File: src/rtl/vend_credit_fsm.sv
// ---------------------------------------------------------------------------
// vend_credit_fsm
//   Vending credit controller. Takes the coin code from the switch encoder
//   plus a coin-present level, and turns each new press into one credit
//   increment. When the credit reaches PRICE it issues a one-cycle vend
//   pulse and then a one-cycle change strobe. A cancel with non-zero credit
//   refunds the credit through the same change strobe, without vending.
//
// Ports
//   clk           in   system clock, rising edge
//   rst_n         in   synchronous active-low reset
//   coin_valid    in   high while any coin switch is pressed
//   coin_code     in   [1:0] denomination, meaningful when coin_valid=1
//   cancel        in   level, requests a refund of the held credit
//   credit        out  [CW-1:0] accumulated credit (registered)
//   busy          out  high in VEND or CHANGE
//   vend          out  one-cycle dispense pulse
//   change_valid  out  one-cycle strobe qualifying change_amt
//   change_amt    out  [CW-1:0] change/refund, zero outside the strobe
// ---------------------------------------------------------------------------
module vend_credit_fsm #(
  parameter int unsigned PRICE = 65,
  parameter int unsigned CW    = 8,
  parameter int unsigned VAL0  = 5,
  parameter int unsigned VAL1  = 10,
  parameter int unsigned VAL2  = 25,
  parameter int unsigned VAL3  = 100
) (
  input  logic          clk,
  input  logic          rst_n,
  input  logic          coin_valid,
  input  logic [1:0]    coin_code,
  input  logic          cancel,
  output logic [CW-1:0] credit,
  output logic          busy,
  output logic          vend,
  output logic          change_valid,
  output logic [CW-1:0] change_amt
);

  typedef enum logic [1:0] {
    IDLE    = 2'd0,
    COLLECT = 2'd1,
    VEND    = 2'd2,
    CHANGE  = 2'd3
  } state_e;

  localparam logic [CW-1:0] PRICE_C = CW'(PRICE);
  localparam logic [CW:0]   V0      = (CW+1)'(VAL0);
  localparam logic [CW:0]   V1      = (CW+1)'(VAL1);
  localparam logic [CW:0]   V2      = (CW+1)'(VAL2);
  localparam logic [CW:0]   V3      = (CW+1)'(VAL3);

  state_e        state_q;
  logic [CW-1:0] credit_q;
  logic          coin_prev_q;
  logic          vend_q;
  logic          busy_q;
  logic          chg_vld_q;
  logic [CW-1:0] chg_amt_q;

  logic          coin_evt;
  logic [CW:0]   coin_val;
  logic [CW:0]   credit_sum;
  logic [CW-1:0] credit_add_d;
  logic          below_price;

  // NOTE: every always_comb output gets a default before any branch, so no
  // path can leave it unassigned and infer a latch.
  always_comb begin
    coin_val = V0;
    case (coin_code)
      2'b00:   coin_val = V0;
      2'b01:   coin_val = V1;
      2'b10:   coin_val = V2;
      default: coin_val = V3;
    endcase
    coin_evt    = coin_valid & ~coin_prev_q;
    // One extra bit catches overflow; saturate to all-ones on carry out.
    credit_sum  = {1'b0, credit_q} + coin_val;
    credit_add_d = credit_sum[CW] ? {CW{1'b1}} : credit_sum[CW-1:0];
    below_price = (credit_q < PRICE_C);
  end

  // NOTE: state is updated with non-blocking assignments only, so every
  // right-hand side sees the pre-edge values regardless of statement order.
  always_ff @(posedge clk) begin
    if (!rst_n) begin
      state_q     <= IDLE;
      credit_q    <= '0;
      coin_prev_q <= 1'b0;
      vend_q      <= 1'b0;
      busy_q      <= 1'b0;
      chg_vld_q   <= 1'b0;
      chg_amt_q   <= '0;
    end else begin
      // The edge detector runs in every state, so a press during VEND or
      // CHANGE is consumed and cannot fire later.
      coin_prev_q <= coin_valid;
      vend_q      <= 1'b0;
      chg_vld_q   <= 1'b0;

      case (state_q)
        IDLE, COLLECT: begin
          if (state_q == COLLECT && !below_price) begin
            // Price reached: this cycle accepts neither coins nor cancel.
            state_q <= VEND;
            vend_q  <= 1'b1;
            busy_q  <= 1'b1;
          end else if (cancel) begin
            // Cancel beats a simultaneous coin; with no credit it is a no-op.
            if (credit_q != '0) begin
              state_q   <= CHANGE;
              chg_vld_q <= 1'b1;
              chg_amt_q <= credit_q;
              busy_q    <= 1'b1;
            end
          end else if (coin_evt) begin
            credit_q <= credit_add_d;
            state_q  <= COLLECT;
          end
        end

        VEND: begin
          state_q   <= CHANGE;
          chg_vld_q <= 1'b1;
          chg_amt_q <= credit_q - PRICE_C;
        end

        CHANGE: begin
          state_q   <= IDLE;
          credit_q  <= '0;
          chg_amt_q <= '0;
          busy_q    <= 1'b0;
        end

        default: begin
          state_q   <= IDLE;
          credit_q  <= '0;
          chg_amt_q <= '0;
          busy_q    <= 1'b0;
        end
      endcase
    end
  end

  assign credit       = credit_q;
  assign busy         = busy_q;
  assign vend         = vend_q;
  assign change_valid = chg_vld_q;
  assign change_amt   = chg_amt_q;

endmodule

File: config.mk
export PLATFORM = ihp-sg13g2
export DESIGN_NAME = vend_credit_fsm
export DESIGN_NICKNAME = d
export VERILOG_FILES = /design/src/rtl/vend_credit_fsm.sv
export SDC_FILE = /design/constraint.sdc
export NUM_CORES = 1
export LEC_CHECK = 0
export ABC_CLOCK_PERIOD_IN_PS = 3900
export BUFFER_PORTS_ARGS = -buffer_cell sg13g2_buf_1
export CAP_MARGIN = 20
export CORE_MARGIN = 20
export CORE_UTILIZATION = 40
export DETAILED_ROUTE_END_ITERATION = 8
export MAX_ROUTING_LAYER = Metal4
export SLEW_MARGIN = 20
export SYNTH_ARGS = -nofsm -noshare
export SYNTH_HDL_FRONTEND = slang
export SYNTH_SLANG_ARGS = --single-unit
File: constraint.sdc
create_clock -name clk -period 3.9 [get_ports clk]
set_input_delay 0.39 -clock clk [delete_from_list [all_inputs] [get_ports clk]]
set_output_delay 0.39 -clock clk [all_outputs]
set_load 0.01 [all_outputs]
======== After elaboration in Yosys (flattened, before gate mapping) ========
Cells that the tools add are included.
cells by class
  reductions and logical operators ........ 12
  muxes and demuxes ....................... 24
  $lt $le $gt $ge ......................... 1
  eq/ne operators ......................... 14
  $add $sub $neg .......................... 2
  bitwise logic cells ..................... 2
operator list
  operator                                             number
  two-way mux 8 bit                                    7
  case mux 8 bit (3 select lines)                      1
  case mux 7 bit (3 select lines)                      1
  case mux 8 bit (2 select lines)                      1
  inequality test 2 bit (second input constant)        5
  adder 8 x 9 -> 9 bit                                 1
  < comparator 8 x 7 -> 1 bit (second input constant)  1
  two-way mux 2 bit                                    4
  inequality test 4 bit (second input constant)        2
  nonzero test 8 bit                                   1
  subtractor 8 x 7 -> 8 bit (second input constant)    1
  two-way mux 1 bit                                    7
  == test 2 bit (second input constant)                3
  inequality test 3 bit (second input constant)        2
  case mux 2 bit (3 select lines)                      1
  AND reduction 3 bit                                  2
  == test 2 x 1 -> 1 bit (second input constant)       2
  logical NOT 2 bit                                    2
  case mux 1 bit (2 select lines)                      2
  AND reduction 2 bit                                  2
  AND reduction 4 bit                                  1
  nonzero test 2 bit                                   1
  OR reduction 2 bit                                   1
  AND 1 bit                                            1
  3 further kinds                                      3
word-level totals
  output and inout bits ................... 19
  input bits .............................. 6
  logic and storage cells ................. 62
  register bits after elaboration ......... 22

======== Depth between registers and ports, before layout ========
Gate-level depths: netlist of run 1.
  depth in word-level cells ............... 8
  depth in mapped cells ................... 9

======== Worst setup path before layout of run 1 ========
Ideal clock, no wire load.
  kind .................................... input to register
  start ................................... input port coin_code[0]
  end ..................................... register credit_q[5] (netlist: credit[5])
  setup slack ............................. 2.477 ns
  buffers on the path ..................... 1
  arrival time ............................ 1.302 ns
  data required time ...................... 3.779 ns
  stages .................................. 8
  setup time .............................. 0.121 ns
  cells stage by stage .................... buf_2 -> nor2b_1 -> a22oi_1 -> a21o_1 -> a22oi_1 -> o21ai_1 -> or2_2 -> nand4_1
on the way
  cells in the longest elaborated chain, start to end .. 8
RTL lines
  item                                         line  source
  start: declaration                           32    input logic [1:0] coin_code,
  == test 2 bit, or another cell as far along  72    case (coin_code)
  case mux 7 bit (3 select lines) *            72
  adder 8 x 9 -> 9 bit *                       80    credit_sum = {1'b0, credit_q} + coin_val;
  two-way mux 8 bit *                          81    credit_add_d = credit_sum[CW] ? {CW{1'b1}} : credit_sum[CW-1:0];
  two-way mux 8 bit *                          118   end else if (coin_evt) begin
  two-way mux 8 bit *                          110   end else if (cancel) begin
  two-way mux 8 bit *                          105   if (state_q == COLLECT && !below_price) begin
  case mux 8 bit (2 select lines) *            103   case (state_q)
  end signal: assignment                       119   credit_q <= credit_add_d;
  end: declaration                             55    logic [CW-1:0] credit_q;
Every way passes the cells marked *; elsewhere a longest branch is shown, timed or not. The select of a mux whose other input is x is not followed.
A chain may end at the register's enable or synchronous reset.

======== Final worst setup path of run 1 ========
  start ................................... input port coin_code[1]
  end ..................................... register credit_q[0] (netlist: credit[0])
The elaborated chain is that of the path after synthesis.

==> flow_summary.json, run 1 <==
{
  "wire_per_inst_um": 19.7,
  "cts_setup_buffers": 0,
  "place_ws_ns": 2.12,
  "outcome": "complete, no violations",
  "drv_fanout": 0,
  "final_common_cell": "buf_1",
  "muxShareOfSynthArea": 0.00627,
  "nNetsFinal": 274,
  "clkTransAtPathRegs_ns": 0.04,
  "leakagePower_nw": 219,
  "synth_compound_area_frac": 0.193,
  "worstReg2RegStart": "credit[1]",
  "synth_comb_area_leader": "simple AND/OR/NAND/NOR gates",
  "overflow": 0,
  "clock_skew_ns": 0.00701,
  "placed_area_um2": 3170,
  "grt_pass1_vias": 1597,
  "setup_viol": 0,
  "critPathCapture": "credit[0]",
  "syn_area_um2": 2890,
  "layout_setup_ws_ns": 2.28,
  "gp_congestion": 0.597,
  "h-tree-depth": 2,
  "postCtsHoldBufs": 0,
  "vdd_drop_max_mv": 1.03,
  "grt_pass1_wl_um": 8910,
  "routed-via-count": 1545,
  "cp_max_fo": 8,
  "antenna_found_initial": 0,
  "num_rows": 21,
  "critPathRequiredTime_ns": 3.98,
  "fill_cells": 439,
  "dieArea_um2": 15600,
  "dp_hpwl_um": 4250,
  "crit_path_start": "coin_code[1]",
  "via_per_inst": 5.76,
  "grt_usage": 0.0677,
  "initialDrtViolationCount": 61,
  "startpoint_type": "input pin",
  "area_growth_pct": 12.5,
  "regToRegSetupSlack_ns": 2.35,
  "insertion_delay_ns": 0.19,
  "endpoint_kind": "flop",
  "drive_above_1_share": 0.0560,
  "cts_resized": 0,
  "min_period_ns": 1.62,
  "synth_area_per_cell_um2": 13.6,
  "die_w_um": 125,
  "diodes": 0,
  "finalMaxSlewViolations": 0,
  "rsz0062_at_grt": "no",
  "io_buffers": 24,
  "route.detailed.drc": 0,
  "fmax_mhz": 619,
  "power_w": 0.000636,
  "powerDensity_nw_per_um2": 195,
  "dr.pass1.iters": 4,
  "ys.flop_type": "dfrbpq_1",
  "taps": 0,
  "tns_ns": 0,
  "wl_um": 5270,
  "cts_buffers": 5,
  "ys_seq_area_frac": 0.372,
  "layout_common_cells": "buf_1, nand2_1, nor2_1, dfrbpq_1, tiehi",
  "synth.distinct_cells": 34,
  "grt_start_max_net_pins": 9,
  "cts_root_buffer": "buf_4",
  "cts_tree": "done",
  "coreArea_um2": 6710,
  "final.period_utilization": 0.415,
  "detail-route-antenna-nets": 0,
  "ys_seq_elements": 22,
  "max_cap_viol_count": 0,
  "critPathArrivalTime_ns": 1.70,
  "r2r_end": "change_amt[5]",
  "start_util": 0.432,
  "hold_viol": 0,
  "synth_cells": 213,
  "hold_path_class": "reg2reg",
  "critical_path_class": "in2reg",
  "slew-limit-headroom": 0.880,
  "synthXorXnorAreaFrac": 0.0201,
  "cts_sinks": 22,
  "fin_area_um2": 3260,
  "rr_worst_depth": 8,
  "synth-simple-area-share": 0.332,
  "ys_warn_count": 1,
  "cts_buffer_depth": 2,
  "fp.dieH_um": 125,
  "tightestPinTransition_ns": 0.302,
  "ios": 25
}
## registers in the layout, indices dropped and copies added, names as in the netlist
signal        flops
coin_prev_q       1
vend              1
busy              1
state_q           2
change_amt        8
change_valid      1
credit            8
## how the worst min path moves through the flow
| stage | end | slack [ns] | cells after the start | start |
|---|---|---|---|---|
| after floorplan | change_amt[5] | 0.29 | 2 | change_amt[5] |
| after global placement | change_amt[5] | 0.28 | 2 | change_amt[5] |
| after detailed placement | change_amt[5] | 0.28 | 2 | change_amt[5] |
| after CTS | change_amt[5] | 0.29 | 2 | change_amt[5] |
| after global routing | change_amt[5] | 0.30 | 2 | change_amt[5] |
| final | change_amt[5] | 0.29 | 2 | change_amt[5] |
## layout make-up
type                            count  area, um2  area share
Sequential cell                    22       1080       0.331
Multi-Input combinational cell    168       1590       0.490
Clock inverter                      2       10.9     0.00334
Clock buffer                        5       72.6      0.0223
Inverter                           11       65.3      0.0201
Tie cell                           22        160      0.0490
Timing Repair Buffer               38        276      0.0847
## logic make-up after synthesis
family	Yosys count
flip-flops	22
other	1
AO/OA/AOI/OAI	55
buffers and inverters	22
AND/OR/NAND/NOR	108
XOR/XNOR	4
multiplexers	1
## power breakdown
| part | internal, W | total (W) | switching (W) |
|---|---|---|---|
| registers | 0.000353 | 0.000371 | 0.0000173 |
| logic | 0.0000676 | 0.000168 | 0.000100 |
| clock network | 0.0000487 | 0.0000970 | 0.0000481 |
| total | 0.000470 | 0.000636 | 0.000166 |
## cells in the mapped netlist (2+ instances only)
master / instances / area, um2
a21o_1: 10 / 127
a21oi_1: 16 / 145
a22oi_1: 7 / 75.9
and2_1: 8 / 72.6
and3_1: 2 / 25.4
buf_2: 4 / 36.3
buf_4: 4 / 58.1
buf_8: 2 / 47.2
dfrbpq_1: 22 / 1080
inv_1: 8 / 43.5
inv_2: 3 / 21.8
nand2_1: 22 / 160
nand2b_1: 6 / 54.4
nand3_1: 8 / 72.6
nand4_1: 6 / 65.3
nor2_1: 22 / 160
nor2_2: 2 / 21.8
nor2b_1: 7 / 63.5
nor3_1: 15 / 136
o21ai_1: 20 / 181
or2_1: 3 / 27.2
xnor2_1: 4 / 58.1
## per-layer routing
layer   global-route usage  wire length, um  vias up
Metal1                   -                -      841
Metal5                   -                0        -
Metal3              0.0826             2450       14
Metal2               0.116             2770      690
Metal4                   0               52        0
## worst max-delay path, cell delays in order
cell,delay (ns)
buf_1,0.13
buf_1,0.17
nand2b_1,0.11
nand2_1,0.06
a22oi_1,0.16
a22oi_1,0.13
o21ai_1,0.28
a21oi_1,0.14
a21o_1,0.13
## per-stage QoR
step,utilization,hold WS (ns),instances
finish,0.486,0.290,268
global route,0.486,0.303,268
global placement,0.473,0.278,261
detailed placement,0.473,0.281,261
CTS,0.486,0.292,268
floorplan,-,0.290,234
No activity file was read; power rests on OpenSTA's default activity.
==> run 2, diff against run 1 <==
--- a/config.mk
+++ b/config.mk
@@ -5,7 +5,8 @@
 export SDC_FILE = /design/constraint.sdc
 export NUM_CORES = 1
 export LEC_CHECK = 0
-export ABC_CLOCK_PERIOD_IN_PS = 3900
+export ABC_AREA = 1
+export ABC_CLOCK_PERIOD_IN_PS = 1630
 export BUFFER_PORTS_ARGS = -buffer_cell sg13g2_buf_1
 export CAP_MARGIN = 20
 export CORE_MARGIN = 20
==> constraint.sdc (replaced) <==
create_clock -name clk -period 1.63 [get_ports clk]
set_input_delay 0.163 -clock clk [delete_from_list [all_inputs] [get_ports clk]]
set_output_delay 0.163 -clock clk [all_outputs]
set_load 0.01 [all_outputs]
==> flow_summary.json, run 2 <==
{
  "cp_max_fo": 8,
  "clkTransAtPathRegs_ns": 0.05,
  "combPwrFrac": 0.216,
  "leakagePower_nw": 192,
  "hold_slack_ns": 0.127,
  "regToRegSetupSlack_ns": 0.19,
  "outcome": "complete, no violations",
  "nNetsFinal": 251,
  "start_util": 0.426,
  "clock_skew_ns": 0.00909,
  "dieArea_um2": 14400,
  "min_path_cells": 3,
  "initialDrtViolationCount": 97,
  "diodes": 0,
  "cts_buffers": 5,
  "antenna_found_initial": 0,
  "area_growth_pct": 16.5,
  "worstReg2RegStart": "credit[3]",
  "fill_cells": 397,
  "drive_above_1_share": 0.110,
  "min_period_ns": 1.44,
  "synth_top_area_cell": "dfrbpq_1",
  "powerDensity_nw_per_um2": 475,
  "tightestPinTransition_ns": 0.255,
  "grt_usage": 0.0683,
  "endpoint_kind": "flop",
  "wire_per_inst_um": 19.1,
  "worstPathCellList": "nor2_2, nand4_1, nor2_1, inv_1, nor2_1, inv_1, nand3_1, nand2_2, buf_2, buf_1, a21oi_1",
  "cts_tree": "done",
  "hold_viol": 0,
  "netSwitchingFraction": 0.249,
  "fp.dieH_um": 120,
  "synth_cells": 190,
  "startpoint_type": "flop",
  "rsz0062_at_grt": "no",
  "r2r_end": "change_amt[1]",
  "cts_buffer_depth": 2,
  "route.detailed.drc": 0,
  "dr.pass1.iters": 4,
  "ys_seq_area_frac": 0.420,
  "yosysTopAreaCellShare": 0.420,
  "layout_common_cells": "nand2_1, buf_1, inv_1, tiehi, dfrbpq_1",
  "cp.buffers_inverters": 4,
  "layout_setup_ws_ns": 0.187,
  "max_stage_delay_ns": 0.25,
  "final_common_cell": "nand2_1",
  "synth_most_common_cell": "nand2_1",
  "holdPathEnd": "coin_prev_q",
  "grt_pass1_vias": 1322,
  "pwr-share-seq": 0.612,
  "dp_hpwl_um": 3670,
  "setup_viol": 0,
  "grt_pass1_wl_um": 7640,
  "cts_sinks": 22,
  "critPathSlowestCell": "dfrbpq_1",
  "slew-limit-headroom": 0.898,
  "finalMaxSlewViolations": 0,
  "detail-route-antenna-nets": 0,
  "routed-via-count": 1274,
  "grt_start_max_net_pins": 9,
  "synth.distinct_cells": 24,
  "final_cells": 245,
  "wl_um": 4680,
  "max_cap_viol_count": 0,
  "io_buffers": 24,
  "coreArea_um2": 6020,
  "tns_ns": 0,
  "drv_fanout": 0,
  "min_from": "coin_valid",
  "yosys-top-cells-area": "dfrbpq_1, nand2_1, xnor2_1",
  "fin_area_um2": 2990,
  "syn_area_um2": 2570,
  "ys.flop_type": "dfrbpq_1",
  "fmax_mhz": 693,
  "cp_top_family": "simple AND/OR/NAND/NOR gates",
  "overflow": 0,
  "ys_seq_elements": 22,
  "cts_root_buffer": "buf_4",
  "rr_worst_depth": 11,
  "ios": 25,
  "taps": 0,
  "synth_area_per_cell_um2": 13.5,
  "insertion_delay_ns": 0.20,
  "critical_path_class": "reg2reg",
  "critPathArrivalTime_ns": 1.51,
  "via_per_inst": 5.20,
  "postCtsHoldBufs": 0,
  "clkPwrFrac": 0.172,
  "final.period_utilization": 0.886,
  "placed_area_um2": 2890,
  "yosys-top-cells-count": "nand2_1, inv_1, dfrbpq_1",
  "die_w_um": 120,
  "gp_congestion": 0.589,
  "critPathRequiredTime_ns": 1.70,
  "p_int_w": 0.00107,
  "ys_warn_count": 1,
  "num_rows": 20,
  "p_sw_w": 0.000353,
  "vdd_drop_max_mv": 5.43,
  "place_ws_ns": 0.121,
  "hold_path_class": "in2reg",
  "dp.cells": 237,
  "h-tree-depth": 2
}
-- run 2: cell count changes after synthesis, sizes merged, moves of 7 or more --
cell	delta
nor3	-14
inv	+12
nand2	+29
buf	-8
a21oi	+7
a21o	-10
xnor2	+7
-- run 2: logic make-up after synthesis --
| family | after synthesis | synth area share |
|---|---|---|
| buffers and inverters | 26 | 0.0629 |
| and+or+nand+nor | 89 | 0.285 |
| xor gates and xnor gates | 12 | 0.0679 |
| other | 1 | 0.00283 |
| AOI/OAI and AO/OA | 40 | 0.161 |
| DFF | 22 | 0.420 |
-- run 2: power groups by stage --
| stage | logic, W | registers, W | clock network [W] |
|---|---|---|---|
| 2_1_floorplan | 0.000210 | 0.000884 | 0 |
| 5_1_grt | 0.000350 | 0.000875 | 0.000276 |
| 3_5_place_dp | 0.000305 | 0.000879 | 0 |
| 4_1_cts | 0.000308 | 0.000869 | 0.000253 |
| 6_report | 0.000307 | 0.000869 | 0.000245 |
| 3_3_place_gp | 0.000304 | 0.000879 | 0 |
-- run 2: area by class of cell --
type | count | area (um2) | share of cell area
Clock inverter | 2 | 10.9 | 0.00364
Inverter | 23 | 125 | 0.0419
Multi-Input combinational cell | 141 | 1320 | 0.441
Sequential cell | 22 | 1080 | 0.362
Timing Repair Buffer | 30 | 220 | 0.0735
Tie cell | 22 | 160 | 0.0534
Clock buffer | 5 | 72.6 | 0.0243
-- run 2: worst max-delay path by stage --
stage                   start       endpoint  slack [ns]  cells past startpoint
floorplan           credit[3]      credit[0]        0.36                     12
global placement    credit[2]  change_amt[1]        0.15                     11
detailed placement  credit[2]  change_amt[1]        0.12                     11
CTS                 credit[2]  change_amt[1]         0.1                     11
global route        credit[5]  change_amt[1]       0.002                     11
finish              credit[3]  change_amt[1]        0.19                     11
-- run 2: repair_timing --
item,in CTS,in global routing
hold endpoints to repair,0,0
resized for setup,0,3
setup buffers,0,1
setup endpoints to repair,0,4
-- run 2: stage by stage --
step | utilization | power (W)
final | 0.496 | 0.00142
after global routing | 0.496 | 0.00150
after CTS | 0.494 | 0.00143
after detailed placement | 0.480 | 0.00118
after global placement | 0.480 | 0.00118
after floorplan | - | 0.00109
-- run 2: tightest hold or removal path, delay by kind of cell --
kind | cells | cell delay, ns
buffers and inverters | 2 | 0.09
and+or+nand+nor | 1 | 0.04
-- run 2: layer usage --
metal / routed length, um / vias up / share of wire / GRT usage
Metal1: - / 714 / - / -
Metal2: 2520 / 539 / 0.54 / 0.122
Metal3: 2040 / 21 / 0.44 / 0.0789
Metal4: 124 / 0 / 0.026 / 0
Metal5: 0 / - / 0 / -
==> run 3, diff against run 2 <==
--- a/config.mk
+++ b/config.mk
@@ -7,7 +7,7 @@
 export LEC_CHECK = 0
 export ABC_AREA = 1
 export ABC_CLOCK_PERIOD_IN_PS = 1630
-export BUFFER_PORTS_ARGS = -buffer_cell sg13g2_buf_1
+export BUFFER_PORTS_ARGS = -buffer_cell sg13g2_buf_4
 export CAP_MARGIN = 20
 export CORE_MARGIN = 20
 export CORE_UTILIZATION = 40
==> flow_summary.json, run 3 (same netlist as run 2, synthesis figures left out) <==
{
  "rr_worst_depth": 12,
  "min_period_ns": 1.47,
  "min_from": "coin_valid",
  "initialDrtViolationCount": 33,
  "cp_max_fo": 8,
  "critPathRequiredTime_ns": 1.70,
  "cts_buffer_depth": 2,
  "vdd_drop_max_mv": 3.86,
  "io_buffers": 24,
  "drive_above_1_share": 0.198,
  "die_w_um": 120,
  "tightestPinTransition_ns": 0.270,
  "insertion_delay_ns": 0.20,
  "postLayoutCoreUtil": 0.528,
  "r2r_end": "change_amt[2]",
  "routed-via-count": 1285,
  "dp_hpwl_um": 3870,
  "worstReg2RegStart": "credit[0]",
  "drv_fanout": 0,
  "endpoint_kind": "flop",
  "grt_pass1_wl_um": 7880,
  "regToRegSetupSlack_ns": 0.16,
  "hold_path_class": "in2reg",
  "outcome": "complete, no violations",
  "cts_root_buffer": "buf_4",
  "antenna_found_initial": 0,
  "tns_ns": 0,
  "setup_viol": 0,
  "final.period_utilization": 0.902,
  "min_path_cells": 3,
  "grt_pass1_vias": 1323,
  "final_common_cell": "nand2_1",
  "startpoint_type": "flop",
  "route.detailed.drc": 0,
  "overflow": 0,
  "h-tree-depth": 2,
  "dieArea_um2": 14400,
  "clkTransAtPathRegs_ns": 0.06,
  "dr.pass1.iters": 4,
  "cts_sinks": 22,
  "via_per_inst": 5.18,
  "coreArea_um2": 6020,
  "rsz0062_at_grt": "no",
  "finalMaxSlewViolations": 0,
  "slew-limit-headroom": 0.893,
  "ios": 25,
  "layout_common_cells": "nand2_1, buf_4, inv_1, dfrbpq_1, tiehi",
  "postCtsHoldBufs": 0,
  "clock_skew_ns": 0.0129,
  "grt_start_max_net_pins": 9,
  "critPathArrivalTime_ns": 1.54,
  "area_growth_pct": 24.0,
  "fmax_mhz": 680,
  "max_cap_viol_count": 0,
  "wire_per_inst_um": 19.5,
  "taps": 0,
  "holdPathEnd": "coin_prev_q",
  "nNetsFinal": 254,
  "crit_path_start": "credit[0]",
  "gp_congestion": 0.591,
  "num_rows": 20,
  "powerDensity_nw_per_um2": 464,
  "hold_slack_ns": 0.122,
  "hold_viol": 0,
  "diodes": 0,
  "start_util": 0.426,
  "fp.dieH_um": 120,
  "leakagePower_nw": 190,
  "cts_tree": "done",
  "detail-route-antenna-nets": 0,
  "wl_um": 4830,
  "critical_path_class": "reg2reg",
  "cts_buffers": 5,
  "grt_usage": 0.0695
}
## run 3: report_power, final
| part | internal, W | total, W | switching [W] |
|---|---|---|---|
| Clock | 0.000117 | 0.000246 | 0.000129 |
| Sequential | 0.000829 | 0.000867 | 0.0000382 |
| Combinational | 0.000166 | 0.000361 | 0.000196 |
## run 3: per-stage QoR
step           cell area (um2)  worst slack (ns)  power (W)  instances
2_1_floorplan             2720             0.355    0.00109        211
3_3_place_gp              3090             0.164    0.00124        240
3_5_place_dp              3090             0.164    0.00124        240
4_1_cts                   3170             0.140    0.00148        247
5_1_grt                   3180            0.0347    0.00155        248
6_report                  3180             0.159    0.00147        248
## run 3: critical path, cell delays in order, from the launching register on
cell and delay, ns:
dfrbpq_1 0.26, nor2_2 0.10, nand4_1 0.10, buf_2 0.11, nor2_1 0.06, inv_1 0.05
nor2_1 0.08, inv_1 0.06, nand3_1 0.06, nand2_2 0.12, buf_1 0.17, buf_1 0.11
a21oi_1 0.06
## run 3: how the worst max path moves through the flow
stage / slack [ns] / endpoint
detailed placement: 0.16 / change_amt[2]
floorplan: 0.36 / credit[0]
global placement: 0.16 / change_amt[2]
global route: 0.03 / change_amt[2]
CTS: 0.14 / change_amt[2]
finish: 0.16 / change_amt[2]
## run 3: timing repair
item                       in CTS  in global routing
setup buffers                   0                  1
gates resized for setup         0                  0
setup endpoints to repair       0                  4
## run 3: metal layers
metal / share of wire / wire length [um] / track usage / vias up
Metal5: 0 / 0 / - / -
Metal4: 0.015 / 73 / 0 / 0
Metal3: 0.42 / 2040 / 0.0746 / 8
Metal2: 0.56 / 2720 / 0.132 / 556
Metal1: - / - / - / 721
## run 3: layout make-up
| type | count | area (um2) |
|---|---|---|
| Clock buffer | 5 | 72.6 |
| Clock inverter | 2 | 10.9 |
| Fill cell | 369 | 2840 |
| Inverter | 23 | 125 |
| Multi-Input combinational cell | 141 | 1320 |
| Sequential cell | 22 | 1080 |
| Tie cell | 22 | 160 |
| Timing Repair Buffer | 33 | 415 |
